## config.mk

```make
export PLATFORM = asap7
export DESIGN_NAME = lamp_fpu_sqrt_ctrl
export DESIGN_NICKNAME = d
export VERILOG_FILES = /design/src/rtl/lamp_fpu_sqrt_ctrl.sv
export SDC_FILE = /design/constraint.sdc
export NUM_CORES = 1
export LEC_CHECK = 0
export ABC_AREA = 1
export BUFFER_PORTS_ARGS = -buffer_cell BUFx3_ASAP7_75t_R
export CORE_MARGIN = 2
export CORE_UTILIZATION = 50
export CORNER = WC
export CTS_CLUSTER_SIZE = 10
export DETAILED_ROUTE_END_ITERATION = 8
export GPL_ROUTABILITY_DRIVEN = 0
export PLACE_DENSITY = 0.75
export SLEW_MARGIN = 20
export SYNTH_ARGS = -nofsm -noshare
export SYNTH_HDL_FRONTEND = slang
export SYNTH_SLANG_ARGS = --single-unit
```

## constraint.sdc

```tcl
# times in ps, capacitances in fF
create_clock -name clk -period 430 [get_ports clk]
set_input_delay 0 -clock clk [delete_from_list [all_inputs] [get_ports clk]]
set_output_delay 0 -clock clk [all_outputs]
set_load 5 [all_outputs]
```

## src/rtl/lamp_fpu_sqrt_ctrl.sv

```systemverilog
// lamp_fpu_sqrt_ctrl
// Initiator-side controller for the iterative fraction sqrt / inverse-sqrt
// core. A bfloat16 operand is unpacked and special operands are answered
// locally. Otherwise a 9-bit fraction is handed to the core with a one-cycle
// request. The Q2.16 answer is normalised, rounded to nearest-even and
// repacked as bfloat16 with sign 0.

module lamp_fpu_sqrt_ctrl #(
    parameter int LAMP_FLOAT_E_DW = 8,
    parameter int LAMP_FLOAT_F_DW = 7,
    parameter int LAMP_FLOAT_BIAS = 127
) (
    input  logic        clk,
    input  logic        rst,
    input  logic        start_i,
    input  logic        inv_i,
    input  logic [15:0] op_i,
    output logic        busy_o,
    output logic        doSqrt_o,
    output logic        doInvSqrt_o,
    output logic [8:0]  f_o,
    input  logic [17:0] result_i,
    input  logic        valid_i,
    output logic [15:0] result_o,
    output logic        valid_o,
    output logic        invalid_o,
    output logic        divzero_o
);

    localparam int DW = 1 + LAMP_FLOAT_E_DW + LAMP_FLOAT_F_DW;

    localparam logic [1:0] ST_IDLE  = 2'd0;
    localparam logic [1:0] ST_CHECK = 2'd1;
    localparam logic [1:0] ST_WAIT  = 2'd2;
    localparam logic [1:0] ST_RND   = 2'd3;

    localparam logic [8:0]  BIAS9   = 9'(LAMP_FLOAT_BIAS);
    localparam logic [7:0]  BIAS8   = 8'(LAMP_FLOAT_BIAS);
    localparam logic [15:0] QNAN    = 16'h7FC0;
    localparam logic [14:0] INF_MAG = 15'h7F80;

    // Normalise a Q2.16 core result, round to nearest-even and pack a
    // positive bfloat16. exp_in is the biased exponent before normalisation.
    // Only the 16 bits that survive the shift are kept; bit 0 is lost on the
    // defensive right shift.
    function automatic logic [15:0] norm_round(input logic [17:0] r,
                                               input logic [7:0]  exp_in);
        logic [15:0] n;
        logic [7:0]  e;
        logic [6:0]  mant;
        logic        rnd_up;
        if (r[17]) begin
            n = r[16:1];
            e = exp_in + 8'd1;
        end else if (r[16]) begin
            n = r[15:0];
            e = exp_in;
        end else if (r[15]) begin
            n = {r[14:0], 1'b0};
            e = exp_in - 8'd1;
        end else begin
            n = {r[13:0], 2'b00};
            e = exp_in - 8'd2;
        end
        mant   = n[15:9];
        rnd_up = n[8] & ((|n[7:0]) | n[9]);
        if (rnd_up) begin
            if (mant == 7'h7F) begin
                mant = 7'h00;
                e    = e + 8'd1;
            end else begin
                mant = mant + 7'd1;
            end
        end else begin
            mant = n[15:9];
        end
        return {1'b0, e, mant};
    endfunction

    logic [1:0]  state_q,    state_d;
    logic [15:0] op_q,       op_d;
    logic        inv_q,      inv_d;
    logic [17:0] res_q,      res_d;
    logic [7:0]  exp_q,      exp_d;
    logic        busy_q,     busy_d;
    logic        do_sqrt_q,  do_sqrt_d;
    logic        do_inv_q,   do_inv_d;
    logic [8:0]  f_q,        f_d;
    logic [15:0] result_q,   result_d;
    logic        valid_q,    valid_d;
    logic        invalid_q,  invalid_d;
    logic        divzero_q,  divzero_d;

    logic                       op_sign;
    logic [LAMP_FLOAT_E_DW-1:0] op_exp;
    logic [LAMP_FLOAT_F_DW-1:0] op_man;
    logic [8:0]                 unb_exp;
    logic [7:0]                 half_exp;
    logic                       exp_max;
    logic                       exp_zero;
    logic                       man_zero;

    // Operand field extraction and classification of the latched operand
    always_comb begin
        op_sign  = op_q[DW-1];
        op_exp   = op_q[DW-2:LAMP_FLOAT_F_DW];
        op_man   = op_q[LAMP_FLOAT_F_DW-1:0];
        // Unbiased exponent E as a 9-bit two's complement value. Its
        // arithmetic shift right (bits [8:1]) floors E/2, which equals E'/2
        // for both parities, and bit 0 tells whether E is odd.
        unb_exp  = {1'b0, op_exp} - BIAS9;
        half_exp = unb_exp[8:1];
        exp_max  = (op_exp == {LAMP_FLOAT_E_DW{1'b1}});
        exp_zero = (op_exp == {LAMP_FLOAT_E_DW{1'b0}});
        man_zero = (op_man == {LAMP_FLOAT_F_DW{1'b0}});
    end

    // Next-state and registered-output computation for the controller FSM
    always_comb begin
        state_d   = state_q;
        op_d      = op_q;
        inv_d     = inv_q;
        res_d     = res_q;
        exp_d     = exp_q;
        do_sqrt_d = 1'b0;
        do_inv_d  = 1'b0;
        f_d       = f_q;
        result_d  = result_q;
        valid_d   = 1'b0;
        invalid_d = 1'b0;
        divzero_d = 1'b0;

        case (state_q)
            ST_IDLE: begin
                if (start_i) begin
                    op_d    = op_i;
                    inv_d   = inv_i;
                    state_d = ST_CHECK;
                end else begin
                    state_d = ST_IDLE;
                end
            end
            ST_CHECK: begin
                if (exp_max && !man_zero) begin
                    // NaN in, quiet NaN out, no flag
                    result_d = QNAN;
                    valid_d  = 1'b1;
                    state_d  = ST_IDLE;
                end else if (op_sign && !exp_zero) begin
                    // Negative nonzero, including -inf (denormals count as 0)
                    result_d  = QNAN;
                    invalid_d = 1'b1;
                    valid_d   = 1'b1;
                    state_d   = ST_IDLE;
                end else if (exp_zero) begin
                    // Zero or flushed denormal keeps its sign
                    if (inv_q) begin
                        result_d  = {op_sign, INF_MAG};
                        divzero_d = 1'b1;
                    end else begin
                        result_d  = {op_sign, 15'h0000};
                    end
                    valid_d = 1'b1;
                    state_d = ST_IDLE;
                end else if (exp_max) begin
                    // Only +inf reaches here
                    if (inv_q) begin
                        result_d = 16'h0000;
                    end else begin
                        result_d = {1'b0, INF_MAG};
                    end
                    valid_d = 1'b1;
                    state_d = ST_IDLE;
                end else begin
                    // Even E: 1.m ; odd E: 2*1.m so that E' stays even
                    if (unb_exp[0]) begin
                        f_d = {1'b1, op_man, 1'b0};
                    end else begin
                        f_d = {2'b01, op_man};
                    end
                    if (inv_q) begin
                        exp_d    = BIAS8 - half_exp;
                        do_inv_d = 1'b1;
                    end else begin
                        exp_d     = BIAS8 + half_exp;
                        do_sqrt_d = 1'b1;
                    end
                    state_d = ST_WAIT;
                end
            end
            ST_WAIT: begin
                if (valid_i) begin
                    res_d   = result_i;
                    state_d = ST_RND;
                end else begin
                    state_d = ST_WAIT;
                end
            end
            ST_RND: begin
                result_d = norm_round(res_q, exp_q);
                valid_d  = 1'b1;
                state_d  = ST_IDLE;
            end
            default: begin
                state_d = ST_IDLE;
            end
        endcase

        busy_d = (state_d != ST_IDLE);
    end

    // State and output registers, cleared by the synchronous reset
    always_ff @(posedge clk) begin
        if (rst) begin
            state_q   <= ST_IDLE;
            op_q      <= 16'h0000;
            inv_q     <= 1'b0;
            res_q     <= 18'h00000;
            exp_q     <= 8'h00;
            busy_q    <= 1'b0;
            do_sqrt_q <= 1'b0;
            do_inv_q  <= 1'b0;
            f_q       <= 9'h000;
            result_q  <= 16'h0000;
            valid_q   <= 1'b0;
            invalid_q <= 1'b0;
            divzero_q <= 1'b0;
        end else begin
            state_q   <= state_d;
            op_q      <= op_d;
            inv_q     <= inv_d;
            res_q     <= res_d;
            exp_q     <= exp_d;
            busy_q    <= busy_d;
            do_sqrt_q <= do_sqrt_d;
            do_inv_q  <= do_inv_d;
            f_q       <= f_d;
            result_q  <= result_d;
            valid_q   <= valid_d;
            invalid_q <= invalid_d;
            divzero_q <= divzero_d;
        end
    end

    assign busy_o      = busy_q;
    assign doSqrt_o    = do_sqrt_q;
    assign doInvSqrt_o = do_inv_q;
    assign f_o         = f_q;
    assign result_o    = result_q;
    assign valid_o     = valid_q;
    assign invalid_o   = invalid_q;
    assign divzero_o   = divzero_q;

endmodule

```

## asap7_excerpts/config.mk

```make
# Some lines of asap7/config.mk
# The design's config.mk overrides what is set with ?=.
export DONT_USE_CELLS          = *x1p*_ASAP7* *xp*_ASAP7*
export DONT_USE_CELLS          += SDF* ICG*
export IO_PLACER_H             ?= M4
export IO_PLACER_V             ?= M5
export PLACE_DENSITY ?= 0.60
export MIN_ROUTING_LAYER       ?= M2
export MIN_CLK_ROUTING_LAYER   ?= M4
export MAX_ROUTING_LAYER       ?= M7
```

## asap7_excerpts/tech.lef

```lef
# Some lines of asap7/lef/asap7_tech_1x_201209.lef
LAYER M2
  TYPE ROUTING ;
  DIRECTION HORIZONTAL ;
  WIDTH 0.018 ;
  PITCH 0.045 0.036 ;
END M2
LAYER M3
  TYPE ROUTING ;
  DIRECTION VERTICAL ;
  PITCH 0.036 ;
  WIDTH 0.018 ;
END M3
LAYER M4
  TYPE ROUTING ;
  DIRECTION HORIZONTAL ;
  PITCH 0.048 ;
  WIDTH 0.024 ;
END M4
LAYER M5
  TYPE ROUTING ;
  DIRECTION VERTICAL ;
  PITCH 0.048 ;
  WIDTH 0.024 ;
END M5
LAYER M6
  TYPE ROUTING ;
  DIRECTION HORIZONTAL ;
  PITCH 0.064 ;
  WIDTH 0.032 ;
END M6
LAYER M7
  TYPE ROUTING ;
  DIRECTION VERTICAL ;
  PITCH 0.064 ;
  WIDTH 0.032 ;
  TYPE ROUTING ;
  DIRECTION VERTICAL ;
END M7
# Some lines of asap7/lef/asap7sc7p5t_28_R_1x_220121a.lef
SITE asap7sc7p5t
  CLASS CORE ;
  SIZE 0.054 BY 0.270 ;
END asap7sc7p5t
```

## asap7_excerpts/setRC.tcl

```tcl
# Some lines of asap7/setRC.tcl
# kohm/um and fF/um, for estimates until the routed wires are extracted.
set_layer_rc -layer M2 -resistance 4.62311E-02 -capacitance 1.84542E-01
set_layer_rc -layer M3 -resistance 3.63251E-02 -capacitance 1.53955E-01
set_layer_rc -layer M4 -resistance 2.03083E-02 -capacitance 1.89434E-01
set_layer_rc -layer M5 -resistance 1.93005E-02 -capacitance 1.71593E-01
set_layer_rc -layer M6 -resistance 1.18619E-02 -capacitance 1.76146E-01
set_layer_rc -layer M7 -resistance 1.25311E-02 -capacitance 1.47030E-01
set_wire_rc -signal -resistance 3.23151E-02 -capacitance 1.73323E-01
set_wire_rc -clock -resistance 5.13971E-02 -capacitance 1.44549E-01
```

## asap7_excerpts/cells.lib

```liberty
/* Parts of the Liberty data used for synthesis and timing (excerpt, values as in the source).
   Cells: for some kinds of gate, the type with the most instances after synthesis of the first run.
   It also covers part of the worst setup path after synthesis of the first run. Some of that path's
   arcs have their delay table, with only the index points near the path's slews and loads. The
   other tables are samples, cut to their first index points. All files have the units and
   conditions of the first. Everything else is left out. */
/* asap7/lib/NLDM/asap7sc7p5t_AO_RVT_SS_nldm_211120.lib.gz */
library (asap7sc7p5t_AO_RVT_SS_nldm_211120) {
  delay_model : table_lookup;
  capacitive_load_unit (1,ff);
  leakage_power_unit : "1pW";
  time_unit : "1ps";
  voltage_unit : "1V";
  input_threshold_pct_fall : 50;
  input_threshold_pct_rise : 50;
  nom_temperature : 100;
  nom_voltage : 0.63;
  output_threshold_pct_fall : 50;
  output_threshold_pct_rise : 50;
  slew_lower_threshold_pct_fall : 10;
  slew_lower_threshold_pct_rise : 10;
  slew_upper_threshold_pct_fall : 90;
  slew_upper_threshold_pct_rise : 90;
  operating_conditions (PVT_0P63V_100C) {
    process : 1;
    temperature : 100;
    voltage : 0.63;
  }
  lu_table_template (delay_template_7x7_x1) {
    variable_1 : input_net_transition;
    variable_2 : total_output_net_capacitance;
  }
  cell (AO21x1_ASAP7_75t_R) {
    area : 0.08748;
    pin (Y) {
      direction : output;
      function : "(A1 * A2) + (B)";
      max_capacitance : 46.08;
      timing () {
        related_pin : "A1";
        timing_sense : positive_unate;
        timing_type : combinational;
        cell_fall (delay_template_7x7_x1) {
          index_1 ("20, 40, 80, 160");
          index_2 ("0.72, 1.44");
          values ( \
            "33.9511, 38.566", \
            "39.9389, 44.5827", \
            "48.8057, 53.6596", \
            "60.6474, 65.8104" \
          );
        }
      }
    }
    pin (A1) {
      direction : input;
      capacitance : 0.514506;
      rise_capacitance : 0.514506;
      fall_capacitance : 0.50706;
    }
    pin (A2) {
      direction : input;
      capacitance : 0.528252;
      rise_capacitance : 0.528014;
      fall_capacitance : 0.528252;
    }
    pin (B) {
      direction : input;
      capacitance : 0.529141;
      rise_capacitance : 0.525341;
      fall_capacitance : 0.529141;
    }
  }
}
/* asap7/lib/NLDM/asap7sc7p5t_INVBUF_RVT_SS_nldm_220122.lib.gz */
library (asap7sc7p5t_INVBUF_RVT_SS_nldm_211120) {
  cell (INVx1_ASAP7_75t_R) {
    area : 0.04374;
    leakage_power () {
      value : 707.158;
    }
    pin (Y) {
      direction : output;
      function : "!A";
      max_capacitance : 46.08;
    }
    pin (A) {
      direction : input;
      capacitance : 0.578766;
      rise_capacitance : 0.578766;
      fall_capacitance : 0.578112;
    }
  }
}
/* asap7/lib/NLDM/asap7sc7p5t_OA_RVT_SS_nldm_211120.lib.gz */
library (asap7sc7p5t_OA_RVT_SS_nldm_211120) {
  power_lut_template (power_template_7x7_x1) {
    variable_1 : input_transition_time;
    variable_2 : total_output_net_capacitance;
  }
  cell (OA21x2_ASAP7_75t_R) {
    area : 0.10206;
    leakage_power () {
      value : 2495.68;
    }
    pin (Y) {
      direction : output;
      function : "(A1 * B) + (A2 * B)";
      max_capacitance : 92.16;
      internal_power () {
        related_pin : "B";
        when : "(!A1 * A2)";
        rise_power (power_template_7x7_x1) {
          index_1 ("5, 10");
          index_2 ("1.44, 2.88");
          values ( \
            "0.137654, 0.143701", \
            "0.135728, 0.141562" \
          );
        }
      }
    }
    pin (A1) {
      direction : input;
      capacitance : 0.513005;
      rise_capacitance : 0.508331;
      fall_capacitance : 0.513005;
    }
    pin (A2) {
      direction : input;
      capacitance : 0.542924;
      rise_capacitance : 0.542924;
      fall_capacitance : 0.542145;
    }
    pin (B) {
      direction : input;
      capacitance : 0.531608;
      rise_capacitance : 0.531608;
      fall_capacitance : 0.525547;
    }
  }
}
/* asap7/lib/NLDM/asap7sc7p5t_SEQ_RVT_SS_nldm_220123.lib */
library (asap7sc7p5t_SEQ_RVT_SS_nldm_220123) {
  lu_table_template (delay_template_7x7) {
    variable_1 : input_net_transition;
    variable_2 : total_output_net_capacitance;
  }
  power_lut_template (passive_power_template_7x1) {
    variable_1 : input_transition_time;
  }
  cell (DFFHQNx1_ASAP7_75t_R) {
    area : 0.2916;
    leakage_power () {
      value : 3148.24;
    }
    pin (QN) {
      direction : output;
      function : "IQN";
      max_capacitance : 46.08;
      timing () {
        related_pin : "CLK";
        timing_sense : non_unate;
        timing_type : rising_edge;
        cell_fall (delay_template_7x7) {
          index_1 ("5, 10");
          index_2 ("0.72, 1.44, 2.88");
          values ( \
            "68.9433, 77.2515, 90.3294", \
            "70.7562, 79.0601, 92.1511" \
          );
        }
      }
    }
    pin (CLK) {
      direction : input;
      capacitance : 0.446638;
      rise_capacitance : 0.446567;
      fall_capacitance : 0.446638;
      internal_power () {
        when : "(!D * !QN)";
        fall_power (passive_power_template_7x1) {
          index_1 ("5, 10, 20");
          values ( \
            "0.451302, 0.449199, 0.445102" \
          );
        }
      }
    }
    pin (D) {
      direction : input;
      capacitance : 0.524726;
      rise_capacitance : 0.524726;
      fall_capacitance : 0.518657;
    }
    ff (IQN,IQNN) {
      clocked_on : "CLK";
      next_state : "!D";
    }
  }
}
/* asap7/lib/NLDM/asap7sc7p5t_SIMPLE_RVT_SS_nldm_211120.lib.gz */
library (asap7sc7p5t_SIMPLE_RVT_SS_nldm_211120) {
  lu_table_template (delay_template_7x7_x1) {
    variable_1 : input_net_transition;
    variable_2 : total_output_net_capacitance;
  }
  cell (NAND2x1_ASAP7_75t_R) {
    area : 0.08748;
    pin (Y) {
      direction : output;
      function : "(!A) + (!B)";
      max_capacitance : 46.08;
      timing () {
        related_pin : "B";
        timing_sense : negative_unate;
        timing_type : combinational;
        cell_fall (delay_template_7x7_x1) {
          index_1 ("10, 20, 40");
          index_2 ("0.72, 1.44, 2.88");
          values ( \
            "10.6959, 13.9157, 20.2713", \
            "13.6523, 17.3212, 23.6727", \
            "17.6222, 22.6604, 30.5918" \
          );
        }
      }
    }
    pin (A) {
      direction : input;
      capacitance : 0.924899;
      rise_capacitance : 0.924899;
      fall_capacitance : 0.89242;
    }
    pin (B) {
      direction : input;
      capacitance : 0.924444;
      rise_capacitance : 0.924352;
      fall_capacitance : 0.924444;
    }
  }
  cell (NOR2x2_ASAP7_75t_R) {
    area : 0.1458;
    pin (Y) {
      direction : output;
      function : "(!A * !B)";
      max_capacitance : 92.16;
      timing () {
        related_pin : "A";
        timing_sense : negative_unate;
        timing_type : combinational;
        cell_rise (delay_template_7x7_x1) {
          index_1 ("10, 20");
          index_2 ("1.44, 2.88, 5.76");
          values ( \
            "15.4182, 20.1236, 29.3845", \
            "18.1916, 22.9273, 32.2233" \
          );
        }
      }
    }
    pin (A) {
      direction : input;
      capacitance : 1.81013;
      rise_capacitance : 1.75854;
      fall_capacitance : 1.81013;
    }
    pin (B) {
      direction : input;
      capacitance : 1.92722;
      rise_capacitance : 1.92722;
      fall_capacitance : 1.9247;
    }
  }
  cell (OR4x1_ASAP7_75t_R) {
    area : 0.10206;
    pin (Y) {
      direction : output;
      function : "(A) + (B) + (C) + (D)";
      max_capacitance : 46.08;
      timing () {
        related_pin : "A";
        timing_sense : positive_unate;
        timing_type : combinational;
        cell_fall (delay_template_7x7_x1) {
          index_1 ("10, 20, 40, 80");
          index_2 ("0.72, 1.44, 2.88, 5.76");
          values ( \
            "50.6596, 56.9817, 67.0799, 83.7848", \
            "52.3696, 58.6737, 68.78, 85.5284", \
            "57.2389, 63.5329, 73.6193, 90.342", \
            "67.2633, 73.7112, 83.9587, 100.724" \
          );
        }
      }
    }
    pin (A) {
      direction : input;
      capacitance : 0.553988;
      rise_capacitance : 0.553988;
      fall_capacitance : 0.55117;
    }
    pin (B) {
      direction : input;
      capacitance : 0.50988;
      rise_capacitance : 0.503481;
      fall_capacitance : 0.50988;
    }
    pin (C) {
      direction : input;
      capacitance : 0.505853;
      rise_capacitance : 0.497947;
      fall_capacitance : 0.505853;
    }
    pin (D) {
      direction : input;
      capacitance : 0.524946;
      rise_capacitance : 0.515291;
      fall_capacitance : 0.524946;
    }
  }
}
```

== The excerpt's cells in the synthesized netlist of the first run ==
{| class="wikitable"
|+ Instances and area
! cell !! number !! area (µm²)
|-
| INVx1 || 98 || 4.287
|-
| OA21x2 || 86 || 8.777
|-
| DFFHQNx1 || 76 || 22.162
|-
| NAND2x1 || 57 || 4.986
|-
| AO21x1 || 40 || 3.499
|-
| NOR2x2 || 1 || 0.146
|-
| OR4x1 || 1 || 0.102
|-
| types not in the excerpt (25) || 251 || 25.923
|-
| total || 610 || 69.882
|}

== Cell delays on the worst setup path before layout of the first run ==
OpenSTA, ideal clock, no wires.

* Path type: register -> register
* Clock arrival at the launching flip-flop: 0.0 ps

{| class="wikitable"
|+ Arcs
! cell !! timing arc !! edges !! slew at the input (ps) !! load (fF) !! cell delay (ps)
|-
| DFFHQNx1 || CLK to QN || rise to fall || 0.0 || 1.12 || 71.7
|-
| BUFx6f || A to Y || fall to fall || 35.8 || 6.61 || 38.5
|-
| NOR2x2 || A to Y || fall to rise || 18.9 || 2.67 || 21.9
|-
| NAND2x1 || B to Y || rise to fall || 39.1 || 1.88 || 24.8
|-
| OR3x1 || A to Y || fall to fall || 28.3 || 2.35 || 56.8
|-
| OR4x1 || A to Y || fall to fall || 35.3 || 2.65 || 70.9
|-
| AO21x1 || A1 to Y || fall to fall || 42.5 || 1.12 || 43.1
|-
| BUFx6f || A to Y || fall to fall || 20.5 || 5.26 || 31.8
|-
| BUFx3 || A to Y || fall to fall || 16.2 || 7.01 || 39.9
|-
| AO21x1 || A1 to Y || fall to fall || 30.4 || 1.06 || 39.3
|-
| AOI21x1 || B to Y || fall to rise || 19.2 || 0.52 || 17.9
|}

* Arrival time: 456.6 ps
* Data required time: 400.0 ps
* Path slack: -56.7 ps

==> out/qor.yml, run 1 <==
status:
  outcome: "finished with violations"
  failed_checks: "negative setup slack"
timing:
  setup_viol: 35
  finalWorstSetupSlack_ps: -60.08
  fin_skew_ps: 7.365
  rsz0062_at_grt: "yes"
  finalHoldViolCount: 0
  finalCritPeriodShare: 1.140
  finalSetupTns_ps: -1376
  fin_crit_ps: 490.1
  slew_viol_final: 0
  tightest_slew_ps: 148.9
  max_freq_ghz: 2.040
  slew_headroom: 0.5348
cells_and_area:
  final_core_util: 0.7042
  final_common_cell: "BUFx2"
  area_delta_synth_final_pct: 37.10
  drive_gt1_frac: 0.5373
  finalNetCount: 918
  num_antenna_cells: 0
  final_cell_mix: "BUFx2, INVx1, BUFx3"
critical_path:
  timing.critical_path.buf_inv: 3
  slowest_delay_ps: 107
  r2r-start: "res_q[15]"
  crit_start: "res_q[15]"
  worstPathArrival_ps: 560
  slowest_stage: "DFFHQNx1"
  worst-path-max-fanout: 12
  crit_path_end_kind: "register"
  crit_required_ps: 500
  critical_path.top_delay_family: "simple AND/OR/NAND/NOR gates"
  crit_chain: "BUFx6f, NOR2x1, NOR2x1, NAND2x1, INVx1, NAND2x1, OAI21x1, NOR2x1, NAND2x2, INVx3, AO21x1, AO21x1, AOI21x1"
  criticalPathCategory: "register to register"
  critPathLaunchType: "register"
  crit_path_frequent_cell: "NOR2x1"
pwr:
  p_leak_nw: 1438
  vdd_drop_max_mv: 2.697
  power.density_nw_per_um2: 5265
hold_path:
  holdCritStartpoint: "op_i[6]"
  min_path_type: "primary input to register"
placement:
  numPortBuffers: 69
  place_hpwl_um: 1118
  place_ws_ps: -66.84
global_route:
  grt_pass1_wl_um: 2605
  overflow: 0
  grt_max_degree: 31
  grt_pass1_vias: 5817
  grt_util_all_layers: 0.07802
routing:
  wl_m2_um: 586
  vias: 5952
  routed-wl-m3_um: 763
  routed_wl_um: 1551
  avgViaCountPerCell: 6.136
  drt_iter0_drc: 112
  wl_m4_um: 144
  drtAntennaViolNets: 0
  drc: 0
  drtPass1Iterations: 4
  wl_per_cell_um: 1.599
synth:
  synth-xor-area-share: 0.03443
  synth_top_area_frac: 0.3171
  syn_area_um2: 69.88
  avgSynthCellArea_um2: 0.1146
  synthAdderAreaFrac: 0
  synthTopCellsByArea: "DFFHQNx1, OA21x2, NAND2x1"
  ys_types: 32
  synth_comb_area_leader: "compound AO/OA/AOI/OAI gates"
  synth_cells: 610
  synth_nets: 649
  yosysWarnings: 1
  synth-seq-cells: 76
  synth_largest_area_cell: "DFFHQNx1"
  synth_seq_area_share: 0.3171
  synth_compound_area_frac: 0.2900
  synth_simple_gate_area_share: 0.2443
floorplan:
  die_area_um2: 250.3
  dieHeight_um: 15.82
  rows: 43
  die_w_um: 15.82
  io_pins: 70
  core_um2: 136.0
  initial_core_util: 0.5137
flow_run:
  drv_cap: 0
clocking:
  cts.path.max_buffers: 2
  path_clk_slew_ps: 38
  cts.htree.levels: 3
  clkSinkCount: 76
  clock_latency_ps: 95
  cts_tree: "done"
  cts_made_buffers: 9
  clk_root_buffer_cell: "BUFx4"
-- cell type report --
cell class	count	area, µm²
Fill cell	681	40.24
Multi-Input combinational cell	391	40.65
Timing Repair Buffer	299	24.30
Tap cell	86	2.508
Clock inverter	3	0.2770
Clock buffer	13	1.210
Sequential cell	76	22.16
Inverter	102	4.695
-- registers in the layout (all words and copies together) (netlist names) --
register and flops:
inv_q 1, divzero_o 1, exp_q 8, result_o 16
res_q 18, doInvSqrt_o 1, invalid_o 1, valid_o 1
doSqrt_o 1, busy_o 1, f_o 9, op_q 16
state_q 2
-- worst paths after layout --
kind	depth (start not counted)	end	slack, ps
worst min-delay path	4	op_q[6]	5
worst min register to register	1	result_o[6]	90
worst max-delay path	13	result_o[10]	-60
worst max register to register	13	result_o[10]	-60
-- worst min-delay path: stages --
cell	delay, ps
BUFx2	24
BUFx3	25
BUFx2	26
OA211x2	48
-- metrics by stage --
step / cell area, µm² / total power, mW / hold slack, ps / cells
final: 95.81 / 0.5044 / 5.239 / 970
after global routing: 95.81 / 0.5215 / 0.5012 / 970
after CTS: 95.16 / 0.5011 / 0.5147 / 966
after detailed placement: 83.86 / 0.3870 / 40.74 / 829
after global placement: 83.86 / 0.3842 / 40.51 / 829
after floorplan: 70.80 / 0.3423 / 17.14 / 610
-- synthesized netlist by cell type --
| cell type | n |
|---|---|
| AND4x1 | 2 |
| NOR3x1 | 4 |
| AO221x1 | 1 |
| OAI22x1 | 2 |
| AND3x2 | 1 |
| OR3x1 | 8 |
| OA211x2 | 11 |
| AND2x2 | 20 |
| AO21x1 | 40 |
| AOI221x1 | 2 |
| BUFx4f | 2 |
| INVx3 | 1 |
| NOR2x2 | 1 |
| AOI22x1 | 1 |
| OA21x2 | 86 |
| DFFHQNx1 | 76 |
| OR4x1 | 1 |
| AOI21x1 | 28 |
| OAI21x1 | 21 |
| INVx1 | 98 |
| BUFx2 | 30 |
| XNOR2x2 | 3 |
| AND3x1 | 22 |
| OR2x2 | 4 |
| BUFx3 | 5 |
| INVx2 | 3 |
| NAND2x2 | 1 |
| NAND2x1 | 57 |
| BUFx6f | 4 |
| XOR2x2 | 12 |
| NOR2x1 | 56 |
| NAND3x1 | 7 |
-- report_power, final --
group / switching, mW / total, mW / leakage, nW / internal (mW)
clock: 0.0580 / 0.0977 / 23.2 / 0.0396
combinational: 0.0990 / 0.211 / 1210 / 0.111
sequential: 0.0104 / 0.196 / 201 / 0.185
total: 0.167 / 0.504 / 1440 / 0.336
-- layer usage --
layer | vias to the layer above | part of all wire | track usage
M5 | 0 | 0.036 | 0.02493
M1 | 2488 | - | -
M7 | - | 0 | 0
M4 | 46 | 0.093 | 0.02428
M6 | 0 | 0 | 0
M3 | 288 | 0.49 | 0.1611
M2 | 3130 | 0.38 | 0.1675
-- kinds of logic (layout without fill, tap and decap cells) --
kind of cell,Yosys count,after routing
AO/OA/AOI/OAI,192,192
AND/OR/NAND/NOR,184,184
buffers and inverters,143,417
flip-flops,76,76
XOR/XNOR,15,15
-- what timing repair did --
item	CTS	global route
setup buffers	11	4
endpoints found under the setup margin	35	40
resized for setup	29	12
hold buffers	107	1
gates cloned	3	0
hold endpoints to repair	53	1
pin swaps	22	7
Note: power is estimated with default switching activity, not from simulation.
==> run 2: changes to the inputs <==
--- a/config.mk
+++ b/config.mk
@@ -14,6 +14,7 @@
 export DETAILED_ROUTE_END_ITERATION = 8
 export GPL_ROUTABILITY_DRIVEN = 0
 export PLACE_DENSITY = 0.75
+export SETUP_SLACK_MARGIN = 30.0
 export SLEW_MARGIN = 20
 export SYNTH_ARGS = -nofsm -noshare
 export SYNTH_HDL_FRONTEND = slang
==> out/qor.yml, run 2 (synthesis results as in run 1) <==
global_route:
  grt_pass1_vias: 5728  # -1.5%
  grt_max_degree: 32  # +3.2%
  grt_util_all_layers: 0.07807  # about the same
  grt_pass1_wl_um: 2599  # -0.23%
  overflow: 0  # unchanged
cells_and_area:
  area_delta_synth_final_pct: 39.02
  finalNetCount: 927  # +0.98%
  final_core_util: 0.7141  # +0.009859
  largest_register_ffs: 18  # unchanged
  num-fill-cells: 649  # -4.7%
  drive_gt1_frac: 0.5426  # +0.005271
  num_antenna_cells: 0  # unchanged
  final_cell_mix: "BUFx2, INVx1, BUFx3"
  final_common_cell: "BUFx2"
  largest_register: "res_q"
timing:
  slew_viol_final: 0  # unchanged
  finalSetupTns_ps: -1232  # +143.4 ps
  whs_ps: 5.556  # +0.3169 ps
  rsz0062_at_grt: "yes"
  fin_crit_ps: 494.6  # +4.494 ps
  max_freq_ghz: 2.022  # -0.91%
  tightest_slew_ps: 198.7  # +49.83 ps
  finalCritPeriodShare: 1.150  # +0.01045
  finalWorstSetupSlack_ps: -64.58  # -4.494 ps
  fin_skew_ps: 7.138  # -0.2274 ps
  finalHoldViolCount: 0  # unchanged
  setup_viol: 36  # +2.9%
  slew_headroom: 0.3791  # -0.1557
pwr:
  swShare: 0.3214  # -0.01056
  power.density_nw_per_um2: 5401  # +2.6%
  switchingPower_mw: 0.1686  # +0.71%
  p_leak_nw: 1467  # +2.0%
  vdd_drop_max_mv: 2.908  # +7.8%
  combPwrFrac: 0.406  # -0.012
  power_frac_seq: 0.373  # -0.015
  internal-power_mw: 0.3546  # +5.7%
  clockPowerShare: 0.221  # +0.027
routing:
  drt_iter0_drc: 98  # -13%
  routed_wl_um: 1598  # +3.0%
  avgViaCountPerCell: 6.194  # +0.95%
  wl_per_cell_um: 1.634  # +2.2%
  drtAntennaViolNets: 0  # unchanged
  drtPass1Iterations: 4  # unchanged
  drc: 0  # unchanged
  vias: 6058  # +1.8%
floorplan:
  rows: 43  # unchanged
  die_area_um2: 250.3  # unchanged
  initial_core_util: 0.5137  # unchanged
  io_pins: 70  # unchanged
  die_w_um: 15.82  # unchanged
  core_um2: 136.0  # unchanged
  dieHeight_um: 15.82  # unchanged
critical_path:
  crit_path_end_kind: "register"
  worst-path-max-fanout: 7  # -5
  crit_required_ps: 519  # +19 ps
  worstPathArrival_ps: 583  # +23 ps
  slowest_delay_ps: 118  # +10 ps
  critPathLaunchType: "register"
  timing.critical_path.buf_inv: 1  # -2
  slowest_stage: "DFFHQNx1"
  crit_chain: "BUFx3, AO21x1, NOR2x1, NOR2x1, NAND2x1, NOR2x1, NAND2x2, NOR2x1, OR3x1, NAND3x1, AOI21x1"
  critical_path.top_delay_family: "simple AND/OR/NAND/NOR gates"
  crit_path_frequent_cell: "NOR2x1"
  criticalPathCategory: "register to register"
status:
  failed_checks: "negative setup slack"
  outcome: "finished with violations"
placement:
  place_hpwl_um: 1121  # +0.29%
  numPortBuffers: 69  # unchanged
  place_ws_ps: -59.62  # +7.217 ps
clocking:
  cts.path.max_buffers: 2  # unchanged
  cts_made_buffers: 9  # unchanged
  cts.htree.levels: 3  # unchanged
  path_clk_slew_ps: 38  # about the same
  clk_root_buffer_cell: "BUFx4"
  cts_tree: "done"
  clock_latency_ps: 95  # about the same
  clkSinkCount: 76  # unchanged
hold_path:
  min_path_type: "primary input to register"
flow_run:
  drv_cap: 0  # unchanged
run 2: cell types whose count changed in the layout (fill, tap and decap cells not counted), sizes merged:
| cell | previous run | this run |
|---|---|---|
| BUF | 312 | 321 |
| INV | 105 | 104 |
run 2: power by group through the flow:
stage	combinational (mW)	sequential, mW	clock, mW
2_1_floorplan	0.141	0.202	0
3_3_place_gp	0.183	0.202	0
3_5_place_dp	0.185	0.202	0
4_1_cts	0.207	0.196	0.117
5_1_grt	0.223	0.196	0.122
6_report	0.213	0.196	0.116
run 2: stage by stage:
stage / instances / area (µm²) / total power, mW
after global placement: 830 / 84.08 / 0.3849
after floorplan: 610 / 70.80 / 0.3423
after detailed placement: 830 / 84.08 / 0.3872
after global routing: 978 / 97.15 / 0.5412
final: 978 / 97.15 / 0.5246
after CTS: 963 / 95.72 / 0.5197
run 2: area by class of cell:
class,count,area (µm²),area share
clock buffer,13,1.618,0.01666
sequential,76,22.16,0.2281
tap,86,2.508,0.02581
clock inverter,2,0.1895,0.001951
multi-input combinational,391,40.65,0.4184
timing repair buffer,308,25.33,0.2607
inverter,102,4.695,0.04833
run 2: worst min-delay path, stage by stage:
cell and delay, ps:
BUFx2 24, BUFx3 25, BUFx2 26, OA211x2 47
run 2: layer usage:
metal  global-route usage  vias to the layer above  routed length, µm
M4                0.02364                       56                144
M3                 0.1593                      297                795
M1                      -                     2505                  -
M7                      0                        -                  0
M2                 0.1706                     3200                598
M5                0.02476                        0                 60
M6                      0                        0                  0
run 2: worst paths after layout:
kind / start / end / cells after the start / slack [ps]
setup reg to reg: res_q[16] / result_o[8] / 11 / -65
hold reg to reg: result_o[6] / result_o[6] / 1 / 92
setup / recovery: res_q[16] / result_o[8] / 11 / -65
hold / removal: op_i[11] / op_q[11] / 4 / 6
run 2: timing repair:
action,CTS,global route
hold buffers,100,8
pin swaps,37,12
setup buffers,15,7
resized for setup,34,9
cloned,3,0
setup endpoints to repair,37,60
endpoints found under the hold margin,54,8
==> run 3: changes to the inputs <==
--- a/config.mk
+++ b/config.mk
@@ -14,6 +14,7 @@
 export DETAILED_ROUTE_END_ITERATION = 8
 export GPL_ROUTABILITY_DRIVEN = 0
 export PLACE_DENSITY = 0.75
+export RECOVER_POWER = 100
 export SETUP_SLACK_MARGIN = 30.0
 export SLEW_MARGIN = 20
 export SYNTH_ARGS = -nofsm -noshare
==> out/qor.yml, run 3 (synthesis results as in run 1) <==
clocking:
  clkSinkCount: 76  # unchanged
  clock_latency_ps: 96  # about the same
  cts.path.max_buffers: 2  # unchanged
  cts_made_buffers: 9  # unchanged
  cts.htree.levels: 3  # unchanged
  cts_tree: "done"
  path_clk_slew_ps: 38  # about the same
  clk_root_buffer_cell: "BUFx4"
cells_and_area:
  drive_gt1_frac: 0.5404  # -0.002242
  finalNetCount: 927  # unchanged
  largest_register: "res_q"
  largest_register_ffs: 18  # unchanged
  area_delta_synth_final_pct: 38.28
  num-fill-cells: 652  # +0.46%
  num_antenna_cells: 0  # unchanged
  stdcell_count: 978  # unchanged
  final_cell_mix: "BUFx2, INVx1, OA21x2"
  final_common_cell: "BUFx2"
routing:
  routed_wl_um: 1600  # +0.13%
  drtPass1Iterations: 4  # unchanged
  avgViaCountPerCell: 6.206  # +0.18%
  wl_m4_um: 147  # +2.1%
  wl_m2_um: 598  # unchanged
  drt_iter0_drc: 103  # +5.1%
  wl_per_cell_um: 1.636  # +0.13%
  drtAntennaViolNets: 0  # unchanged
  routed-wl-m3_um: 791  # -0.50%
  vias: 6069  # +0.18%
  drc: 0  # unchanged
timing:
  fin_skew_ps: 7.282  # +0.1437 ps
  setup_viol: 36  # unchanged
  rsz0062_at_grt: "yes"
  finalHoldViolCount: 0  # unchanged
  slew_headroom: 0.3766  # -0.002446
  tightest_slew_ps: 199.5  # +0.7827 ps
  max_freq_ghz: 2.022  # about the same
  finalCritPeriodShare: 1.150  # about the same
  finalSetupTns_ps: -1325  # -92.56 ps
  fin_crit_ps: 494.6  # +0.001300 ps
  slew_viol_final: 0  # unchanged
  finalWorstSetupSlack_ps: -64.58  # -0.001300 ps
critical_path:
  criticalPathCategory: "register to register"
  crit_required_ps: 519  # about the same
  rrSetupSlack_ps: -65  # about the same
  r2r-end: "result_o[8]"
  r2r-start: "res_q[16]"
  crit_path_end_kind: "register"
  worstPathArrival_ps: 583  # about the same
  reg2reg_depth: 11  # unchanged
  critPathLaunchType: "register"
  worst-path-max-fanout: 7  # unchanged
floorplan:
  initial_core_util: 0.5137  # unchanged
  rows: 43  # unchanged
  io_pins: 70  # unchanged
  dieHeight_um: 15.82  # unchanged
  die_area_um2: 250.3  # unchanged
  core_um2: 136.0  # unchanged
  die_w_um: 15.82  # unchanged
global_route:
  grt_pass1_vias: 5728  # unchanged
  grt_util_all_layers: 0.07807  # unchanged
  grt_pass1_wl_um: 2599  # unchanged
  grt_max_degree: 32  # unchanged
  overflow: 0  # unchanged
hold_path:
  holdCritStartpoint: "op_i[11]"
  min_path_type: "primary input to register"
  hold_path_end: "op_q[11]"
  whs_path_depth: 4  # unchanged
placement:
  numPortBuffers: 69  # unchanged
  dp.cells: 830  # unchanged
  place_hpwl_um: 1121  # unchanged
status:
  outcome: "finished with violations"
  failed_checks: "negative setup slack"
pwr:
  power.density_nw_per_um2: 5405  # about the same
  vdd_drop_max_mv: 2.902  # -0.21%
  p_leak_nw: 1434  # -2.2%
flow_run:
  drv_cap: 0  # unchanged
## run 3: routing by layer
layer | global-route usage | share of wire | vias to the layer above
M7 | 0 | 0 | -
M4 | 0.02364 | 0.092 | 54
M5 | 0.02476 | 0.039 | 0
M3 | 0.1593 | 0.49 | 303
M6 | 0 | 0 | 0
M2 | 0.1706 | 0.37 | 3207
M1 | - | - | 2505
## run 3: final cells by class
type | count | area (µm²) | share of cell area
sequential | 76 | 22.16 | 0.2293
timing repair buffer | 308 | 24.84 | 0.2571
tap | 86 | 2.508 | 0.02595
multi-input combinational | 391 | 40.63 | 0.4205
clock inverter | 2 | 0.1895 | 0.001961
clock buffer | 13 | 1.618 | 0.01675
inverter | 102 | 4.680 | 0.04843
## run 3: where the power goes
part / internal, mW / switching, mW / total [mW]
clock: 0.0567 / 0.0592 / 0.116
combinational: 0.111 / 0.0990 / 0.211
sequential: 0.185 / 0.0102 / 0.196
## run 3: how the worst max path moves through the flow
stage                         endpoint  cells past startpoint  slack, ps       from
after floorplan           result_o[10]                     11        -56    op_q[7]
after global placement    result_o[10]                     11        -50  res_q[16]
after detailed placement  result_o[13]                     11        -60  res_q[16]
after CTS                 result_o[10]                     11        -59  res_q[16]
after global routing      result_o[10]                     12        -84  res_q[15]
final                      result_o[8]                     11        -65  res_q[16]
## run 3: worst max-delay path, cell delays in order, from the launching register on
cell and delay (ps):
DFFHQNx1 118, BUFx3 55, AO21x1 43, NOR2x1 21, NOR2x1 23, NAND2x1 26, NOR2x1 33, NAND2x2 38
NOR2x1 29, OR3x1 52, NAND3x1 28, AOI21x1 20
## run 3: through the flow
| step | power [mW] | util | setup slack [ps] | hold WS (ps) | area, µm² |
|---|---|---|---|---|---|
| 4_1_cts | 0.5197 | 0.7036 | -59.14 | 0.02717 | 95.72 |
| 2_1_floorplan | 0.3423 | - | -55.79 | 17.14 | 70.80 |
| 3_3_place_gp | 0.3849 | 0.6180 | -49.71 | 40.47 | 84.08 |
| 6_report | 0.5223 | 0.7103 | -64.58 | 5.318 | 96.64 |
| 5_1_grt | 0.5389 | 0.7103 | -84.05 | 1.284 | 96.64 |
| 3_5_place_dp | 0.3872 | 0.6180 | -59.62 | 40.67 | 84.08 |
## run 3: what timing repair did
action                     CTS  global route
pin swaps                   37            12
hold buffers               100             8
setup buffers               15             7
setup endpoints to repair   37            60
hold endpoints to repair    54             8
resized for setup           34             9
cloned                       3             0
